### config.mk
export PLATFORM = ihp-sg13g2
export DESIGN_NAME = phaser_run_arb
export DESIGN_NICKNAME = d
export VERILOG_FILES = /design/src/rtl/phaser_arb_pkg.sv /design/src/rtl/phaser_arb_pick.sv /design/src/rtl/phaser_run_arb.sv
export SDC_FILE = /design/constraint.sdc
export NUM_CORES = 1
export LEC_CHECK = 0
export ABC_AREA = 1
export CAP_MARGIN = 40
export CORE_MARGIN = 20
export CORE_UTILIZATION = 55
export DETAILED_ROUTE_END_ITERATION = 8
export DONT_BUFFER_PORTS = 1
export PLACE_DENSITY = 0.81
export SETUP_SLACK_MARGIN = 0.5
export SLEW_MARGIN = 10
export SYNTH_ARGS = -nofsm -noshare
export SYNTH_HDL_FRONTEND = slang
export SYNTH_SLANG_ARGS = --single-unit
### constraint.sdc
create_clock -name clk6x -period 2.41 [get_ports clk6x]
set_input_delay 0.1205 -clock clk6x [delete_from_list [all_inputs] [get_ports clk6x]]
set_output_delay 0.1205 -clock clk6x [all_outputs]
set_load 0.02 [all_outputs]
### src/rtl/phaser_arb_pkg.sv
// Shared state encodings and helpers for the phaser run/stopped arbiter.
// Build option PHASER_ARB_RR_EN switches the picker to round-robin.
package phaser_arb_pkg;

    localparam int NREQ_MAX = 8;
    localparam int IDXW     = 3;

    localparam logic [2:0] RUN       = 3'd0;
    localparam logic [2:0] STOP      = 3'd1;
    localparam logic [2:0] HELD      = 3'd2;
    localparam logic [2:0] STEP_GO   = 3'd3;
    localparam logic [2:0] STEP_WAIT = 3'd4;

    function automatic logic [IDXW-1:0] onehot_to_idx(input logic [NREQ_MAX-1:0] oh);
        logic [IDXW-1:0] idx;
        idx = '0;
        for (int i = 0; i < NREQ_MAX; i++) begin
            if (oh[i]) idx = IDXW'(i);
        end
        return idx;
    endfunction

endpackage

### src/rtl/phaser_arb_pick.sv
// Combinational requester picker: fixed priority (index 0 wins) by default,
// round-robin starting after the last grantee when PHASER_ARB_RR_EN is defined.
module phaser_arb_pick
    import phaser_arb_pkg::*;
#(
    parameter int NREQ = 4
) (
    input  logic [NREQ-1:0] req,
`ifdef PHASER_ARB_RR_EN
    input  logic [IDXW-1:0] last,
`endif
    output logic [NREQ-1:0] pick
);

`ifdef PHASER_ARB_RR_EN
    int   idx;
    logic found;

    // Walk the requesters starting one past the previous grantee, wrapping at NREQ.
    always_comb begin
        pick  = '0;
        found = 1'b0;
        idx   = 0;
        for (int k = 0; k < NREQ; k++) begin
            idx = (int'(last) + 1 + k) % NREQ;
            for (int i = 0; i < NREQ; i++) begin
                if (!found && (i == idx) && req[i]) begin
                    pick[i] = 1'b1;
                    found   = 1'b1;
                end
            end
        end
    end
`else
    logic found;

    always_comb begin
        pick  = '0;
        found = 1'b0;
        for (int i = 0; i < NREQ; i++) begin
            if (!found && req[i]) begin
                pick[i] = 1'b1;
                found   = 1'b1;
            end
        end
    end
`endif

endmodule

### src/rtl/phaser_run_arb.sv
// Stops the 65C02 via the phaser run input, grants one stop requester, sequences
// single steps and counts CPU cycles. PHASER_ARB_RR_EN selects round-robin picking.
module phaser_run_arb
    import phaser_arb_pkg::*;
#(
    parameter int NREQ = 4,
    parameter int CNTW = 32
) (
    input  logic            clk6x,
    input  logic            reset,
    input  logic [NREQ-1:0] req,
    input  logic            step,
    input  logic            stopped,
    input  logic            release_cs,
    output logic            run,
    output logic [NREQ-1:0] grant,
    output logic            step_done,
    output logic            busy,
    output logic [CNTW-1:0] cyc_cnt
);

    logic [2:0]      state, state_n;
    logic            run_n, step_done_n;
    logic            seen, seen_n;
    logic [NREQ-1:0] grant_n, pick;
    logic            grantee_req;

    assign grantee_req = |(req & grant);

`ifdef PHASER_ARB_RR_EN
    logic [IDXW-1:0] last;

    always_ff @(posedge clk6x) begin
        if (reset)
            last <= IDXW'(NREQ - 1);
        else if ((grant == '0) && (grant_n != '0))
            last <= onehot_to_idx(NREQ_MAX'(grant_n));
    end

    phaser_arb_pick #(.NREQ(NREQ)) u_pick (
        .req  (req),
        .last (last),
        .pick (pick)
    );
`else
    phaser_arb_pick #(.NREQ(NREQ)) u_pick (
        .req  (req),
        .pick (pick)
    );
`endif

    always_comb begin
        state_n     = state;
        run_n       = 1'b0;
        grant_n     = grant;
        step_done_n = 1'b0;
        seen_n      = seen;
        case (state)
            RUN: begin
                grant_n = '0;
                if (|req) state_n = STOP;
                else      run_n   = 1'b1;
            end
            STOP: begin
                if (stopped) begin
                    if (|req) begin
                        grant_n = pick;
                        state_n = HELD;
                    end else begin
                        state_n = RUN;
                        run_n   = 1'b1;
                    end
                end
            end
            HELD: begin
                if (step && grantee_req) begin
                    state_n = STEP_GO;
                    run_n   = 1'b1;
                    seen_n  = 1'b0;
                end else if (!grantee_req) begin
                    // A released grant leaves one idle cycle before the next grantee.
                    if (!(|req)) begin
                        grant_n = '0;
                        state_n = RUN;
                        run_n   = 1'b1;
                    end else if (grant != '0) begin
                        grant_n = '0;
                    end else begin
                        grant_n = pick;
                    end
                end
            end
            STEP_GO: begin
                state_n = STEP_WAIT;
            end
            STEP_WAIT: begin
                // stopped is stale until the stepped cycle has actually released.
                if (release_cs) seen_n = 1'b1;
                if (seen && stopped) begin
                    step_done_n = 1'b1;
                    state_n     = HELD;
                end
            end
            default: begin
                state_n = STOP;
            end
        endcase
    end

    always_ff @(posedge clk6x) begin
        if (reset) begin
            state     <= STOP;
            run       <= 1'b0;
            grant     <= '0;
            step_done <= 1'b0;
            busy      <= 1'b1;
            seen      <= 1'b0;
        end else begin
            state     <= state_n;
            run       <= run_n;
            grant     <= grant_n;
            step_done <= step_done_n;
            busy      <= (state_n != RUN);
            seen      <= seen_n;
        end
    end

    always_ff @(posedge clk6x) begin
        if (reset)
            cyc_cnt <= '0;
        else if (release_cs)
            cyc_cnt <= cyc_cnt + CNTW'(1);
    end

endmodule

Word-level counts from Yosys, hierarchy flattened
Cells that the tools add are included.

cells by class
  $add $sub $neg = 1
  bitwise gates (word level) = 2
  reductions and logical operators = 18
  equality and inequality tests = 10
  muxes and demuxes = 30

operator list
  cell                   number
  $add 32x1->32 const B  1
  $mux 4                 6
  $mux 3                 6
  $pmux 3 s5             1
  $mux 1                 13
  $ne 2x2->1 const B     6
  $pmux 4 s3             1
  $reduce_or 4->1        2
  $eq 3x2->1 const B     2
  $reduce_bool 3->1      2
  $logic_and 1x1->1      5
  $reduce_and 5->1       1
  $and 4x4->4            1
  $reduce_bool 4->1      1
  $eq 3x1->1 const B     1
  $eq 3x3->1 const B     1
  $logic_not 1->1        3
  $logic_not 3->1        1
  $pmux 1 s3             1
  $reduce_and 3->1       1
  $mux 2                 1
  $pmux 1 s2             1
  $reduce_bool 2->1      1
  $reduce_or 2->1        1
  $not 1->1              1

storage, ports and cells
  register bits = 43
  logic and storage cells = 68
  input bits = 9

Longest topological paths before layout
Gate-level depths: netlist of run 1.

  depth in word-level cells = 15
  mapped depth = 13

Cells and area by module
A second synthesis of run 1 with hierarchy kept.

second synthesis, totals
  cells, all modules = 260
  area total of the unflattened synthesis = 3888.0 µm²

by module, submodules not included
  module           area each (µm²)  cells an instance  seq. area each (µm²)  times used
  phaser_run_arb   3800.9           251                2106.5                1
  phaser_arb_pick  87.1             9                  0.0                   1

Worst setup path before layout of run 1
OpenSTA, ideal clock, no wires.

  path kind = reg2reg
  start = reg cyc_cnt[0]
  end = reg cyc_cnt[24]
  data required time = 2.289 ns
  arrival time = 1.495 ns
  cell stages (with the launch flop) = 11
  path slack = 0.795 ns
  clock period less this slack = 1.615 ns
  cell sequence = dfrbpq_1 > nand3_1 > nor3_2 > nand4_1 > nor3_2 > nand4_1 > nor3_2 > nand4_1 > nor2b_2 > nor2_1 > nor2_1

between the ends
  longest elaborated chain between the ends = 1

ends and longest elaborated chain
  item                      line                   text
  start: declaration        phaser_run_arb.sv:19   output logic [CNTW-1:0] cyc_cnt
  start signal: assignment  phaser_run_arb.sv:132  cyc_cnt <= cyc_cnt + CNTW'(1);
  $add 32x1->32             phaser_run_arb.sv:132

No other way between the ends.
A chain may end at the register's enable or synchronous reset.

Worst setup path after layout of run 1
  start = reg cyc_cnt[1]
  end = reg cyc_cnt[24]

The elaborated chain is that of the path after synthesis.

==> flow_summary.yaml, run 1 <==
global_route:
  grt_pass1_wl_um: 10800
  antenna_found_initial: 0
  grt_max_degree: 30
  grt-ovfl-total: 0
  gr-usage-all-layers_pct: 6.40
  grt_pass1_vias: 1693
timing:
  drv_fanout: 0
  setup_violations: 0
  max-slew-margin-rel_pct: 81.3
  rsz0062_at_grt: "false"
  period_minus_slack_ns: 1.73
  worst_slack_ns: 0.676
  max_freq_ghz: 0.577
  worst_pin_slew_ns: 0.468
  tns_ns: 0
  skew_ns: 0.00671
  hold_viol_final: 0
  hold_ws_ns: 0.0202
  drv_slew: 0
  period_share_pct: 72.0
drt:
  drc: 0
  viasPerCell: 5.44
  final_antenna_net_count: 0
  vias: 1745
  route.metal3.wl_um: 2690
  wl_metal4_um: 53
  wl_per_cell_um: 21.7
  first_pass_iters: 4
  routed_wl_um: 6970
  drt_iter0_markers: 50
  wl_metal2_um: 4220
  routed.top_layer: "Metal4"
synth:
  avgSynthCellArea_um2: 15.1
  ys_top_cells_by_count: "45 x nor2_1, 43 x dfrbpq_1, 38 x inv_1"
  synth_ff_type: "dfrbpq_1"
  yosysTopAreaCellShare_pct: 55.4
  yosys_warnings: 1
  ys_types: 19
  synth_seq_area_share_pct: 55.4
  ys_seq_elements: 43
  synth_area_um2: 3800
  yosysMostFrequentCell: "nor2_1"
  synth_area_leaders: "dfrbpq_1 55%, nor2_1 8.6%, nor3_1 8.6%"
  synth_cells: 252
  synth_top_area_cell: "dfrbpq_1"
power_and_ir_drop:
  p_comb_share_pct: 6.1
  pwr-share-clk_pct: 21.6
  leakage_nw: 145
  intPower_mw: 1.17
  p_per_area_nw_per_um2: 317
  pwr-share-seq_pct: 72.3
  netSwitchingPower_mw: 0.240
  sw_frac_of_total_pct: 17.1
  ir_drop_v: 0.00485
floorplanning:
  ioPinCount: 48
  die-area_um2: 15200
  fp.dieH_um: 123
  initial_core_util_pct: 58.0
  die_w_um: 123
  rows: 21
  tap_cells: 0
  coreArea_um2: 6550
cts:
  cts.clk_slew.worst_paths_ns: 0.05
  clock_sinks: 43
  cts_made_buffers: 9
  insertion_delay_ns: 0.23
  clock-root-buffer: "buf_4"
  cts_max_level: 3
  cts_tree: "done"
  cts.path.max_buffers: 2
setup_path:
  criticalPathCategory: "flop to flop"
  crit_fanout: 6
  start_kind: "flop"
  critPathRequiredTime_ns: 2.52
  worstPathArrival_ns: 1.84
  reg2regPathDepth: 11
  endpoint_kind: "flop"
placement:
  place_ws_ns: 0.486
  hpwl_um: 5240
  dp_cells: 290
  portBuffers: 0
  gp_congestion: 0.500
finish:
  layout.cells.non_filler: 321
  drive_above_1_share_pct: 7.79
  antenna_cells: 0
  area_growth_pct: 16.8
  fin_nets: 327
hold_path:
  hold-path-cell-count: 2
  hp-class: "input pin to flop"
outcome:
  outcome: "finished, final reports clean"
run:
  max_cap_viol_count: 0
[critical path: stages (launching register included)]
cell and delay [ns]:
dfrbpq_2 0.24, nand3_1 0.10, buf_4 0.10, nor3_2 0.10
nand4_1 0.13, nor3_2 0.14, nand4_1 0.19, nor3_2 0.20
nand4_1 0.20, nor2b_2 0.10, nor2_1 0.05, nor2_1 0.06
[area by class of cell]
type / instances / area, um^2
inverter: 38 / 207
fill: 344 / 2110
sequential: 43 / 2120
tie: 43 / 312
multi-input combinational: 165 / 1450
clock inverter: 5 / 27.2
clock buffer: 9 / 131
timing repair buffer: 18 / 192
[flip-flops by register name, indices dropped and copies added (netlist names)]
signal	cells
busy	1
cyc_cnt	32
grant	4
run	1
seen	1
state	3
step_done	1
[cells by family after synthesis]
| group | after synthesis | share of synthesized area [%] |
|---|---|---|
| DFF | 43 | 55.4 |
| buffers and inverters | 43 | 6.40 |
| other | 1 | 0.191 |
| and+or+nand+nor | 137 | 31.2 |
| AOI/OAI and AO/OA | 28 | 6.83 |
[through the flow]
stage	instance area [um^2]	util [%]	power, mW
6_report	4440	67.8	1.41
5_1_grt	4440	67.8	1.46
4_1_cts	4290	65.5	1.41
3_5_place_dp	4080	62.2	1.10
3_3_place_gp	4080	62.2	1.10
2_1_floorplan	4110	-	1.09
[power groups by stage]
stage          clock network [mW]  registers, mW  logic [mW]
2_1_floorplan                   0           1.02      0.0642
3_3_place_gp                    0           1.03      0.0693
3_5_place_dp                    0           1.03      0.0718
4_1_cts                     0.313           1.02      0.0792
5_1_grt                     0.338           1.02      0.0982
6_report                    0.304           1.02      0.0862
[routing by layer]
layer,vias up,track usage (%)
Metal5,-,0
Metal3,14,8.72
Metal2,778,18.1
Metal4,0,0
Metal1,953,-
[cell usage in the layout, fill, tap and decap left out, drive strengths merged]
master,instances
nand2b,4
inv,43
and3,1
nor2,45
nand4,7
nor3,39
buf,21
o21ai,10
nand2,21
tiehi,43
nor2b,11
dlygate4sd3,6
a21oi,17
nand3,3
nand3b,3
dfrbpq,43
a221oi,1
nor4,3
[worst paths after layout]
path	to	slack, ns	startpoint
setup / recovery	cyc_cnt[24]	0.68	cyc_cnt[1]
hold / removal	grant[2]	0.02	req[2]
setup reg to reg	cyc_cnt[24]	0.68	cyc_cnt[1]
hold reg to reg	seen	0.35	seen
[repair_timing]
| action | 4_1_cts | 5_1_grt |
|---|---|---|
| hold buffers | 3 | 3 |
| setup buffers | 1 | 5 |
| cloned | 0 | 0 |
| gates resized for setup | 0 | 10 |
| hold endpoints to repair | 30 | 3 |
| pin swaps | 0 | 2 |
| setup endpoints to repair | 3 | 6 |
Note: power is estimated with default switching activity, not from simulation.
==> inputs of run 2 (changes only) <==
Settings changed: ABC_AREA 1 to 0, PLACE_DENSITY 0.81 to 0.8.
Clock period 2.41 ns to 1.61 ns, I/O delays scaled along.
==> run 2 against run 1 <==
Non-clock buffer count rose by 8. Clock skew rose by 0.00077 ns. Register-to-register slack got worse by 0.36 ns. Highest routed layer unchanged. Routed wire length rose by 9.4%. Largest power group unchanged. Critical endpoint is now cyc_cnt[28]. Hold slack got worse by 0.018 ns. Critical path type unchanged. Sequential cell count did not move. Utilization rose by 1.9 points. Clock power rose by 57%. Final area rose by 16%. Via count rose by 7.7%.
==> flow_summary.yaml, run 2 <==
floorplanning:
  fp.dieH_um: 129
  die_w_um: 129
  ioPinCount: 48
  tap_cells: 0
  rows: 22
  coreArea_um2: 7380
  initial_core_util_pct: 58.9
  die-area_um2: 16600
drt:
  final_antenna_net_count: 0
  drc: 0
  viasPerCell: 5.63
  first_pass_iters: 4
  routed_wl_um: 7630
  wl_per_cell_um: 22.8
  vias: 1879
  drt_iter0_markers: 66
finish:
  layout_common_cells: "43 x tiehi, 35 x nor2_1, 28 x dfrbpq_1"
  regMostFlops: "cyc_cnt"
  area_growth_pct: 18.2
  drive_above_1_share_pct: 14.1
  fill_cells: 344
  layout.cells.non_filler: 334
  fin_nets: 338
  final_util_pct: 69.7
  antenna_cells: 0
  post-route-cell-area_um2: 5140
  layout_commonest_cell: "tiehi"
  largest_reg_flops: 32
  top_regs: "cyc_cnt x32, grant x4, state x3"
power_and_ir_drop:
  sw_frac_of_total_pct: 15.6
  total_power_mw: 2.05
  pwr-share-seq_pct: 72.2
  intPower_mw: 1.73
  ir_drop_v: 0.00339
  pwr-share-clk_pct: 23.3
  netSwitchingPower_mw: 0.320
  leakage_nw: 165
  p_per_area_nw_per_um2: 398
  p_comb_share_pct: 4.5
global_route:
  grt_max_degree: 41
  grt_pass1_vias: 1812
  antenna_found_initial: 0
  gr-usage-all-layers_pct: 6.48
  grt_pass1_wl_um: 11900
  grt-ovfl-total: 0
synth:
  ys_seq_elements: 43
  ys_types: 31
  synth_seq_area_share_pct: 48.4
  synth-simple-area-share_pct: 29.8
  synthMuxAreaShare_pct: 7.92
  yosysTopAreaCellShare_pct: 48.4
  synth_xor_area_share_pct: 3.33
  synth_area_um2: 4350
  synth_comb_area_leader: "simple AND/OR/NAND/NOR gates"
  synth_top_area_cell: "dfrbpq_1"
  synth_ff_type: "dfrbpq_1"
  ys_top_cells_by_count: "43 x dfrbpq_1, 35 x nor2_1, 19 x mux2_1, 19 x nand2_1, 18 x nor2b_1"
  yosys_warnings: 1
  avgSynthCellArea_um2: 16.6
  synth_area_leaders: "dfrbpq_1 48%, mux2_1 7.9%, nor2_1 5.8%"
  yosysMostFrequentCell: "dfrbpq_1"
  synth_cells: 263
  synth_compound_area_share_pct: 6.00
hold_path:
  hp-class: "input pin to flop"
  min_to: "state[1]"
  worstHoldStart: "reset"
  hold-path-cell-count: 2
outcome:
  outcome: "finished, final reports clean"
cts:
  cts.clk_slew.worst_paths_ns: 0.05
  insertion_delay_ns: 0.23
  clock-root-buffer: "buf_4"
  cts.path.max_buffers: 2
  cts_tree: "done"
  cts_made_buffers: 9
  cts_max_level: 3
  clock_sinks: 43
timing:
  tns_ns: 0
  worst_pin_slew_ns: 0.369
  max-slew-margin-rel_pct: 85.3
  skew_ns: 0.00748
  hold_viol_final: 0
  drv_fanout: 0
  period_share_pct: 80.4
  period_minus_slack_ns: 1.29
  max_freq_ghz: 0.773
  rsz0062_at_grt: "true"
  drv_slew: 0
  setup_violations: 0
placement:
  hpwl_um: 5480
  dp_cells: 304
  gp_congestion: 0.497
  post_dp_cell_area_um2: 4650
  portBuffers: 0
setup_path:
  reg2reg_from: "cyc_cnt[1]"
  worstPathArrival_ns: 1.41
  r2r_setup_slack_ns: 0.32
  worstReg2RegEnd: "cyc_cnt[28]"
  critPathRequiredTime_ns: 1.72
  reg2regPathDepth: 6
  endpoint_kind: "flop"
  criticalPathCategory: "flop to flop"
  crit_fanout: 5
  start_kind: "flop"
run:
  max_cap_viol_count: 0
==> run 2: power groups by stage <==
| stage | Sequential (mW) | Clock [mW] | Combinational [mW] |
|---|---|---|---|
| floorplan | 1.49 | 0 | 0.0769 |
| global placement | 1.50 | 0 | 0.0726 |
| detailed placement | 1.50 | 0 | 0.0740 |
| CTS | 1.48 | 0.490 | 0.0840 |
| global route | 1.48 | 0.531 | 0.105 |
| finish | 1.48 | 0.477 | 0.0930 |
==> run 2: routing by layer <==
metal,vias to the layer above,track usage (%),wire (um)
Metal1,1036,-,-
Metal2,809,17.2,4190
Metal3,34,9.63,3270
Metal4,0,0,177
Metal5,-,0,0
==> run 2: worst max path at each step <==
stage / from / endpoint / cells past startpoint
final: cyc_cnt[1] / cyc_cnt[28] / 6
after global routing: cyc_cnt[1] / cyc_cnt[28] / 6
after CTS: cyc_cnt[1] / cyc_cnt[29] / 6
after detailed placement: cyc_cnt[10] / cyc_cnt[28] / 5
after global placement: cyc_cnt[10] / cyc_cnt[28] / 5
after floorplan: cyc_cnt[1] / cyc_cnt[30] / 6
==> run 2: timing repair <==
action / in CTS / in global routing
setup endpoints to repair: 24 / 28
hold endpoints to repair: 21 / 0
resized for setup: 14 / 6
setup buffers: 6 / 2
hold buffers: 3 / 0
pin swaps: 7 / 6
==> run 2: layout make-up <==
cell class / count / area [um^2] / share of cell area [%]
Clock buffer: 11 / 145 / 2.82
Clock inverter: 5 / 27.2 / 0.529
Inverter: 13 / 70.8 / 1.38
Multi-Input combinational cell: 193 / 2120 / 41.3
Sequential cell: 43 / 2130 / 41.5
Tie cell: 43 / 312 / 6.07
Timing Repair Buffer: 26 / 330 / 6.42
==> run 2: kinds of logic (layout without fill, tap and decap cells) <==
kind of cell / count (synthesis) / in the layout
AO/OA/AOI/OAI: 28 / 28
XOR/XNOR: 10 / 10
buffers and inverters: 26 / 55
flip-flops: 43 / 43
multiplexers: 19 / 19
other: 1 / 43
AND/OR/NAND/NOR: 136 / 136
==> run 2: per-stage QoR <==
stage	hold slack (ns)	setup slack (ns)
2_1_floorplan	0.198	0.454
4_1_cts	0.00504	0.306
6_report	0.00178	0.316
3_3_place_gp	0.169	0.241
5_1_grt	0.00241	0.260
3_5_place_dp	0.164	0.215
==> run 2: worst max-delay path, cell delays in order (launching register included) <==
cell	delay, ns
dfrbpq_2	0.24
nand4_1	0.20
or4_1	0.23
buf_8	0.11
buf_8	0.08
nor4_2	0.13
mux2_1	0.18
==> inputs of run 3 (changes only) <==
Settings changed: ABC_AREA 0 to 1, PLACE_DENSITY 0.8 to 0.81.
Clock period 1.61 ns to 1.3 ns, I/O delays scaled along.
==> run 3 against run 2 <==
The flow now finishes with violations (negative hold slack, negative setup slack). Combinational power grew to 3.2 times the previous value. Largest power group unchanged. Count of clock-buffer cells in the layout is the same. Sequential power grew 28%. Critical endpoint is now cyc_cnt[31]. First-iteration DRC count grew 76%. Sequential share of layout area shrank 2.6 points. Critical path depth grew 8. Hold slack lost 0.11 ns. Global-route usage grew 1.9 points.
==> flow_summary.yaml, run 3 (synthesis results as in run 1) <==
setup_path:
  crit_fanout: 3
  start_kind: "flop"
  critPathRequiredTime_ns: 1.41
  endpoint_kind: "flop"
  criticalPathCategory: "flop to flop"
  worstPathArrival_ns: 1.64
outcome:
  outcome: "finished with violations"
  violations: "negative hold slack, negative setup slack"
timing:
  worst_slack_ns: -0.230
  drv_fanout: 0
  period_minus_slack_ns: 1.53
  hold_viol_final: 31
  skew_ns: 0.00798
  period_share_pct: 118
  hold_ws_ns: -0.103
  max-slew-margin-rel_pct: 91.6
  max_freq_ghz: 0.654
  setup_violations: 21
  rsz0062_at_grt: "true"
  worst_pin_slew_ns: 0.211
  drv_slew: 0
global_route:
  grt-ovfl-total: 0
  grt_pass1_vias: 2136
  grt_pass1_wl_um: 14400
  gr-usage-all-layers_pct: 8.40
  antenna_found_initial: 0
  grt_max_degree: 34
placement:
  dp_cells: 340
  gp_congestion: 0.513
  hpwl_um: 5900
  portBuffers: 0
  post_dp_cell_area_um2: 4550
floorplanning:
  fp.dieH_um: 123
  initial_core_util_pct: 58.0
  tap_cells: 0
  rows: 21
  die-area_um2: 15200
  coreArea_um2: 6550
  ioPinCount: 48
  die_w_um: 123
drt:
  first_pass_iters: 4
  vias: 2290
  final_antenna_net_count: 0
  routed_wl_um: 9690
  drc: 0
  wl_per_cell_um: 24.2
  viasPerCell: 5.73
  drt_iter0_markers: 116
cts:
  cts_made_buffers: 9
  clock-root-buffer: "buf_4"
  cts_tree: "done"
  insertion_delay_ns: 0.22
  cts.clk_slew.worst_paths_ns: 0.05
  cts_hold_buf: 5
  clock_sinks: 43
  cts.path.max_buffers: 2
  cts_max_level: 3
finish:
  area_growth_pct: 44.9
  regMostFlops: "cyc_cnt"
  layout_common_cells: "72 x buf_1, 43 x tiehi, 30 x inv_1"
  register_area_um2: 2140
  multiInputGateArea_um2: 1780
  fill_cells: 235
  post-route-cell-area_um2: 5510
  antenna_cells: 0
  fin_nets: 404
  layout_commonest_cell: "buf_1"
  top_regs: "cyc_cnt x32, grant x4, state x3"
  layout.cells.non_filler: 400
  largest_reg_flops: 32
  drive_above_1_share_pct: 33.3
power_and_ir_drop:
  p_per_area_nw_per_um2: 507
  p_comb_share_pct: 10.7
  ir_drop_v: 0.00436
  pwr-share-seq_pct: 68.0
  netSwitchingPower_mw: 0.523
  intPower_mw: 2.27
  leakage_nw: 104
  sw_frac_of_total_pct: 18.7
  pwr-share-clk_pct: 21.3
run:
  max_cap_viol_count: 0
hold_path:
  hp-class: "input pin to flop"
==> run 3: per-layer routing <==
| metal | routed length (um) | track usage [%] |
|---|---|---|
| Metal5 | 15 | 0 |
| Metal4 | 848 | 0.523 |
| Metal3 | 3360 | 10.4 |
| Metal2 | 5460 | 24.7 |
==> run 3: worst max-delay path: stages (launching register included) <==
cell	delay, ns
dfrbpq_2	0.20
nand2_2	0.07
buf_2	0.10
nor3_2	0.08
nand4_1	0.14
nor2_1	0.08
nand3b_1	0.11
nand2b_2	0.14
nor2_2	0.08
nand2_2	0.07
nor2b_2	0.07
nand2_2	0.07
nor2b_2	0.08
nand2_1	0.06
nor2b_1	0.07
==> run 3: power by group through the flow <==
| stage | Clock, mW | Combinational [mW] | Sequential (mW) |
|---|---|---|---|
| after floorplan | 0 | 0.125 | 1.91 |
| after global routing | 0.648 | 0.322 | 1.90 |
| after CTS | 0.597 | 0.227 | 1.90 |
| after detailed placement | 0 | 0.146 | 1.91 |
| after global placement | 0 | 0.143 | 1.91 |
| final | 0.594 | 0.299 | 1.90 |
==> run 3: repair_timing <==
item,CTS,global route
setup endpoints to repair,37,41
pin swaps,19,16
resized for setup,57,41
setup buffers,30,9
endpoints found under the hold margin,37,31
==> run 3: area by class of cell <==
type / instances / share of cell area (%)
Tie cell: 43 / 5.67
Inverter: 38 / 4.38
Sequential cell: 43 / 38.9
Clock buffer: 11 / 2.64
Multi-Input combinational cell: 165 / 32.4
Clock inverter: 5 / 0.494
Timing Repair Buffer: 95 / 15.5
==> run 3: path summary, 6_finish.rpt <==
kind | endpoint | start | slack, ns | depth (start not counted)
setup / recovery | cyc_cnt[31] | cyc_cnt[2] | -0.23 | 14
hold / removal | run | reset | -0.10 | 1
setup reg to reg | cyc_cnt[31] | cyc_cnt[2] | -0.23 | 14
hold reg to reg | state[0] | state[2] | 0.38 | 2
==> run 3: through the flow <==
step                util (%)  setup WS [ns]  total power [mW]  TNS [ns]
finish                  84.1         -0.230              2.79     -2.99
global route            84.1         -0.407              2.87     -5.84
CTS                     80.0         -0.163              2.72     -1.44
detailed placement      69.4         -0.238              2.06     -1.68
global placement        69.4         -0.135              2.05    -0.663
floorplan                  -         -0.263              2.03     -1.14
